**config.mk**
```make
export PLATFORM = asap7
export DESIGN_NAME = branch_predictor
export DESIGN_NICKNAME = d
export VERILOG_FILES = /design/src/rtl/branch_predictor_pkg.sv /design/src/rtl/branch_predictor_sat_counter.sv /design/src/rtl/branch_predictor.sv
export SDC_FILE = /design/constraint.sdc
export NUM_CORES = 2
export LEC_CHECK = 0
export BUFFER_PORTS_ARGS = -buffer_cell BUFx4_ASAP7_75t_R
export CAP_MARGIN = 0
export CORE_AREA = 1 1 56.9 57.1
export CORNER = TC
export CTS_CLUSTER_DIAMETER = 30
export DETAILED_ROUTE_END_ITERATION = 12
export DIE_AREA = 0 0 57.9 58.1
export PLACE_DENSITY = 0.79
export SLEW_MARGIN = 20
export SYNTH_ARGS = -nofsm -noshare
export SYNTH_HDL_FRONTEND = slang
export SYNTH_MEMORY_MAX_BITS = 65536
export SYNTH_SLANG_ARGS = --single-unit
```
**constraint.sdc**
```tcl
# times in ps, capacitances in fF
create_clock -name i_clk -period 1168 [get_ports i_clk]
set_input_delay 175.2 -clock i_clk [delete_from_list [all_inputs] [get_ports i_clk]]
set_output_delay 175.2 -clock i_clk [all_outputs]
set_load 10 [all_outputs]
```
**src/rtl/branch_predictor_pkg.sv**
```systemverilog
// branch_predictor_pkg: shared types for the bimodal predictor and BTB
package branch_predictor_pkg;
    localparam int MAX_TAG_W = 32;
    typedef enum logic [1:0] {SNT, WNT, WT, ST} ctr_t;
    localparam ctr_t CTR_RST = WNT;
    typedef enum logic {INIT, RUN} state_t;
    typedef struct packed {
        logic                 valid;
        logic [MAX_TAG_W-1:0] tag;
        logic [31:0]          target;
    } btb_entry_t;
endpackage

```
**src/rtl/branch_predictor_sat_counter.sv**
```systemverilog
// bp_sat_counter: next value of a 2-bit saturating direction counter
import branch_predictor_pkg::*;
module bp_sat_counter (
    input  ctr_t cnt,
    input  logic taken,
    output ctr_t nxt
);
    always_comb nxt = taken ? (cnt == ST ? ST : ctr_t'(cnt + 2'd1))
                            : (cnt == SNT ? SNT : ctr_t'(cnt - 2'd1));
endmodule

```
**src/rtl/branch_predictor.sv**
```systemverilog
// branch_predictor: bimodal direction predictor plus direct-mapped BTB with post-reset table sweep.
// Define BP_GSHARE_EN to xor a global history register into the counter index.
import branch_predictor_pkg::*;
module branch_predictor #(
    parameter int ENTRIES = 64,
    parameter int TAG_W   = 8
) (
    input  logic        i_clk,
    input  logic        i_rst,
    input  logic [31:0] i_pc,
    output logic        o_pred_taken,
    output logic [31:0] o_pred_target,
    output logic        o_ready,
    input  logic        i_upd_valid,
    input  logic [31:0] i_upd_pc,
    input  logic        i_upd_taken,
    input  logic [31:0] i_upd_target
);
    localparam int IDX_W = $clog2(ENTRIES);
    ctr_t              cnt [ENTRIES];
    btb_entry_t        btb [ENTRIES];
    state_t            state;
    logic [IDX_W-1:0]  ptr, idx, uidx, cidx, ucidx;
    logic [TAG_W-1:0]  tag, utag;
    ctr_t              nxt;
    logic              hit, unused;
    assign idx    = i_pc[IDX_W+1:2];
    assign uidx   = i_upd_pc[IDX_W+1:2];
    assign tag    = i_pc[IDX_W+2 +: TAG_W];
    assign utag   = i_upd_pc[IDX_W+2 +: TAG_W];
    assign unused = ^{i_pc, i_upd_pc};
`ifdef BP_GSHARE_EN
    logic [IDX_W-1:0] ghr;
    assign cidx  = idx ^ ghr;
    assign ucidx = uidx ^ ghr;
    always_ff @(posedge i_clk) begin
        if (i_rst)
            ghr <= '0;
        else if (state == RUN && i_upd_valid)
            ghr <= {ghr[IDX_W-2:0], i_upd_taken};
    end
`else
    assign cidx  = idx;
    assign ucidx = uidx;
`endif
    bp_sat_counter u_ctr (.cnt(cnt[ucidx]), .taken(i_upd_taken), .nxt(nxt));
    always_ff @(posedge i_clk) begin
        if (i_rst) begin
            state <= INIT;
            ptr   <= '0;
        end else if (state == INIT) begin
            ptr <= ptr + 1'b1;
            if (ptr == IDX_W'(ENTRIES - 1))
                state <= RUN;
        end
    end
    // Tables carry no reset so they can map onto RAM; the sweep initialises them.
    always_ff @(posedge i_clk) begin
        if (!i_rst) begin
            if (state == INIT) begin
                cnt[ptr] <= CTR_RST;
                btb[ptr] <= '0;
            end else if (i_upd_valid) begin
                cnt[ucidx] <= nxt;
                if (i_upd_taken)
                    btb[uidx] <= '{valid: 1'b1, tag: MAX_TAG_W'(utag), target: i_upd_target};
            end
        end
    end
    always_comb begin
        o_ready       = state == RUN && !i_rst;
        hit           = btb[idx].valid && btb[idx].tag == MAX_TAG_W'(tag);
        o_pred_taken  = o_ready && cnt[cidx][1] && hit;
        o_pred_target = o_pred_taken ? btb[idx].target : 32'd0;
    end
endmodule

```
**Yosys cells after proc, flatten, opt, wreduce, memory -nomap -nowiden**

Memories as Yosys holds them, arrays and structs flattened.
Index checks and enable logic that the tools add are counted.

- Flip-flop bits (word level): 7
- RAM bits: 2752
- Input port bits: 100
- Output and inout bits: 34
- Word-level logic and storage cells: 42
- Memories: 2

Memory list:

| memory | depth | bits a word | read ports | clocked after memory_dff | wr ports | line | source |
|---|---|---|---|---|---|---|---|
| btb | 64 | 41 | 1 | 0 | 1 | branch_predictor.sv:21 | `btb_entry_t btb [ENTRIES];` |
| cnt | 64 | 2 | 2 | 0 | 1 | branch_predictor.sv:20 | `ctr_t cnt [ENTRIES];` |

- Add/sub/neg operators: 3
- Equality and inequality tests: 3
- Mux-type cells: 24
- Reduce and logical (&&, ||, !) cells: 8

Operators by type and width:

| operator | count |
|---|---|
| $mux 41 | 1 |
| $reduce_or 41->1 | 1 |
| $eq 32x8->1 | 1 |
| $mux 32 | 1 |
| $mux 1 | 16 |
| $mux 6 | 2 |
| $mux 2 | 4 |
| $add 6x1->6 const B | 1 |
| $eq 6x6->1 const B | 1 |
| $logic_and 1x1->1 | 4 |
| $add 2x1->2 const B | 1 |
| $eq 2x2->1 const B | 1 |
| $logic_not 2->1 | 1 |
| $reduce_or 2->1 | 1 |
| $sub 2x1->2 const B | 1 |
| $logic_not 1->1 | 1 |

**Logic depth before layout (Yosys ltp)**

- Depth after elaboration: 7
- Depth in mapped cells: 15
- Depth with buffers taken out: 9

**Hierarchy**

From an unflattened synthesis, not the netlist that was laid out.

- Cells, all modules: 14781
- Area, all modules: 1858.746 sq um

Modules (own cells, without submodules):

| module | times used | cells an instance | area each (sq um) | sequential area each (sq um) |
|---|---|---|---|---|
| branch_predictor | 1 | 14778 | 1858.425 | 804.524 |
| bp_sat_counter | 1 | 3 | 0.321 | 0.000 |

**Worst setup path before layout**

OpenSTA, ideal clock, no wires.

- Kind: input to output
- Start point: input port i_pc[2]
- End point: output port o_pred_target[11]
- Arrival: 560.3 ps
- Data required time: 992.8 ps
- Path slack: 432.5 ps
- Stages: 11
- Path buffers: 3
- Cell sequence: BUFx6f -> BUFx3 -> OA211x2 -> OA33x2 -> OA211x2 -> OR4x1 -> XNOR2x2 -> AND5x1 -> AND4x2 -> BUFx3 -> AND3x2

- Cells in the longest elaborated chain, start to end: 5
- Elaborated cells between the ends (all ways): 7
- Classes of those cells: eq/ne (1); mux (1); reduce/logical (3); memory (2)

RTL lines:

| what | line | source |
|---|---|---|
| from (decl) | branch_predictor.sv:10 | `input logic [31:0] i_pc,` |
| $mem_v2 64x41 | n/a |  |
| $eq 32x8->1 | branch_predictor.sv:72 | `hit = btb[idx].valid && btb[idx].tag == MAX_TAG_W'(tag);` |
| $logic_and 1x1->1 | branch_predictor.sv:72 |  |
| $logic_and 1x1->1 | branch_predictor.sv:73 | `o_pred_taken = o_ready && cnt[cidx][1] && hit;` |
| $mux 32 * | branch_predictor.sv:74 | `o_pred_target = o_pred_taken ? btb[idx].target : 32'd0;` |
| to (decl) | branch_predictor.sv:12 | `output logic [31:0] o_pred_target,` |

Every way passes the cells marked *; elsewhere a longest branch is shown, timed or not.

**Final worst setup path**

- Start point: input port i_pc[4]
- End point: output port o_pred_target[8]

The elaborated chain is that of the path after synthesis.

==> out/metrics.csv <==
stage,metric,value,unit
timing,holdWs,65.5,ps
job,max_cap_viol_count,0,
global_routing,grt_usage,15.2,%
critical_path,reg2reg_setup_slack,408,ps
timing,setup_violations,0,
clocking,cts.sinks,2759,
global_routing,grt.overflow.total,0,
placement,gp_congestion,0.581,
critical_path,startpoint,i_pc[4],
timing,finalClockSkew,9.47,ps
layout,syn_to_final_growth,2.17,%
drt,routed_wl,44100,um
timing,rsz0062_at_grt,false,
critical_path,critPathMaxFanout,50,
yosys,synth_area_leaders,"DFFHQNx1 43%, AO21x1 18%, NOR2x1 13%",
floorplan,die_x,57.9,um
timing,fin_tns_setup,0,ps
layout,fillers,15900,
clocking,clk_latency,122,ps
drt,drtPass1Iterations,5,
critical_path,cpMaxStageDelayCell,BUFx3,
yosys,yosys_warnings,1,
critical_path,rr_worst_depth,9,
placement,placed_cell_area,1820,sq um
run_status,failed_checks,slew limit,
clocking,hold_buffers,0,
drt,drt_iter0_markers,3718,
floorplan,io_pins,134,
power,p_leak,1850,nW
critical_path,start_kind,input port,
yosys,synth-seq-cells,2759,
yosys,synth.net_count,14900,
clocking,cts_inserted_buffers,148,
floorplan,rows,207,
yosys,synthTopCellsByCount,"3822 x AO21x1, 2759 x DFFHQNx1, 2675 x NOR2x1",
yosys,async_reset_ff_share,0,%
power,power_density,3150,nW/um^2
clocking,cts_setup_buffers,0,
timing,worst_pin_slew,356,ps
timing,finalCritPeriodShare,91.5,%
placement,hpwl,26000,um
layout,fin_nets,14000,
yosys,netlist_instances,14800,
layout,finalInstanceArea,1910,sq um
yosys,synth_most_common_cell,AO21x1,
clocking,clock_path_buffers,4,
clocking,cts_resized,0,
critical_path,cp.arrival,894,ps
critical_path,rr_endpoint,btb[42][4],
yosys,synth_top_area_cell,DFFHQNx1,
drt,wl_per_cell,3.00,um
placement,numPortBuffers,97,
timing,timing.fmax,0.935,GHz
clocking,cts.clk_slew.worst_paths,17,ps
timing,drv_slew,49,
timing,min_period,1069,ps
run_status,status,"complete, but fails checks",
clocking,root_buffer,BUFx16f,
power,vdd_ir_drop_max,1940,uV
global_routing,grt_max_degree,127,
yosys,yosysSeqAreaShare,43.1,%
layout,diodes,0,
yosys,synthFlopType,DFFHQNx1,
floorplan,die_y,58.1,um
critical_path,end_kind,output port,
yosys,synth_cell_types,46,
floorplan,fp.dieArea,3360,sq um
drt,num_vias,128000,
critical_path,crit_path_cell_trace,BUFx8 > BUFx3 > NOR2x1 > OA211x2 > OR3x1 > AO32x1 > OR3x1 > NAND3x1 > AND5x2 > BUFx3 > AND3x2 > BUFx4,
clocking,cts_tree,done,
critical_path,r2r-start,state,
floorplan,coreArea,3120,sq um
timing,maxSlewHeadroom,-11.4,%
drt,drt-vias-per-instance,8.70,
global_routing,grt_pass1_vias,111000,
yosys,syn_area,1870,sq um
hold_path,holdCritPathClass,reg2reg,
critical_path,crit_end,o_pred_target[8],
layout,instances_no_fill,14700,
timing,hold_viol,0,
drt,drc,0,
layout,drive_gt1_share,18.6,%
floorplan,start_util,59.8,%
placement,place_inst,14400,
clocking,htree_levels,4,
critical_path,worstPathRequired,993,ps
critical_path,path_class,in2out,
global_routing,grt_pass1_wl,64300,um
yosys,syn-mean-instance-area,0.126,sq um
critical_path,max_stage_delay,94,ps
drt,ant_nets,0,
yosys,synth_top_area_share,43.1,%
-- worst max-delay path: cells and delay by family --
| kind | cells | cell delay [ps] |
|---|---|---|
| simple gates | 6 | 285 |
| compound gates | 2 | 90 |
| buf+inv | 4 | 223 |
-- logic make-up (layout without fill, tap and decap cells) --
| family | after synthesis | in the layout | share of synthesized area (%) |
|---|---|---|---|
| AO/OA/AOI/OAI | 5099 | 5099 | 26.1 |
| AND/OR/NAND/NOR | 4963 | 4963 | 23.5 |
| flip-flops | 2759 | 2759 | 43.1 |
| buffers and inverters | 1991 | 1231 | 7.17 |
| XOR/XNOR | 8 | 8 | 0.0688 |
-- metal layers --
layer / vias to the layer above / global-route usage [%] / routed length [um]
M7: - / 0.125 / 43
M6: 4 / 0.0292 / 20
M5: 22 / 1.94 / 771
M4: 563 / 2.89 / 6150
M3: 9070 / 32.1 / 21700
M2: 70400 / 36.6 / 15400
M1: 47700 / - / -
-- state kept, by name, summed over array words and instances, names as in the netlist --
name / count
btb: 2624
cnt: 128
state: 1
ptr: 6
-- layout by cell type (no fill, tap or decap), types with 4 or more instances in the layout --
master	instances
AND3x2	15
OAI21x1	80
INVx3	18
OA21x2	130
AO33x2	28
BUFx4f	24
BUFx10	44
OR2x2	212
AO21x1	3821
OA33x2	11
AOI21x1	88
OR3x1	281
OR4x1	35
INVx5	4
DFFHQNx1	2759
BUFx4	93
OA211x2	735
AO221x1	33
AO32x1	109
BUFx6f	102
BUFx2	24
BUFx16f	21
NAND2x1	752
AOI211x1	49
NOR2x1	2675
BUFx24	154
INVx1	563
XNOR2x2	6
NOR2x2	39
AND2x2	750
AND3x1	169
BUFx3	170
OR5x1	11
AND4x1	13
-- worst min path at each step --
stage	startpoint	endpoint	depth (start not counted)
6_report	cnt[21][0]	cnt[21][0]	2
5_1_grt	cnt[58][0]	cnt[58][0]	2
4_1_cts	i_rst	state	2
3_5_place_dp	cnt[58][0]	cnt[58][0]	2
3_3_place_gp	cnt[21][0]	cnt[21][0]	2
2_1_floorplan	cnt[13][0]	cnt[13][0]	2
-- power by group --
part,internal (mW),total [mW],switching (mW)
Sequential,2.94,3.00,0.0593
Combinational,0.252,0.499,0.246
Clock,1.51,2.51,0.996
Total,4.70,6.00,1.30
-- per-stage QoR --
stage / total power [mW] / worst slack, ps / utilization (%)
2_1_floorplan: 3.53 / 433 / -
3_3_place_gp: 3.58 / 136 / 58.3
3_5_place_dp: 3.58 / 139 / 58.3
4_1_cts: 5.99 / 137 / 60.9
5_1_grt: 6.09 / 97.6 / 61.1
6_report: 6.00 / 98.9 / 61.1
-- area by class of cell --
| class | count | area [sq um] | share of cell area, % |
|---|---|---|---|
| Sequential cell | 2759 | 805 | 42.2 |
| Timing Repair Buffer | 401 | 49.0 | 2.57 |
| Clock inverter | 27 | 2.83 | 0.148 |
| Inverter | 567 | 25.1 | 1.32 |
| Tap cell | 623 | 18.2 | 0.953 |
| Multi-Input combinational cell | 10100 | 927 | 48.7 |
| Clock buffer | 236 | 79.0 | 4.14 |
(Power assumes the default switching activity.)
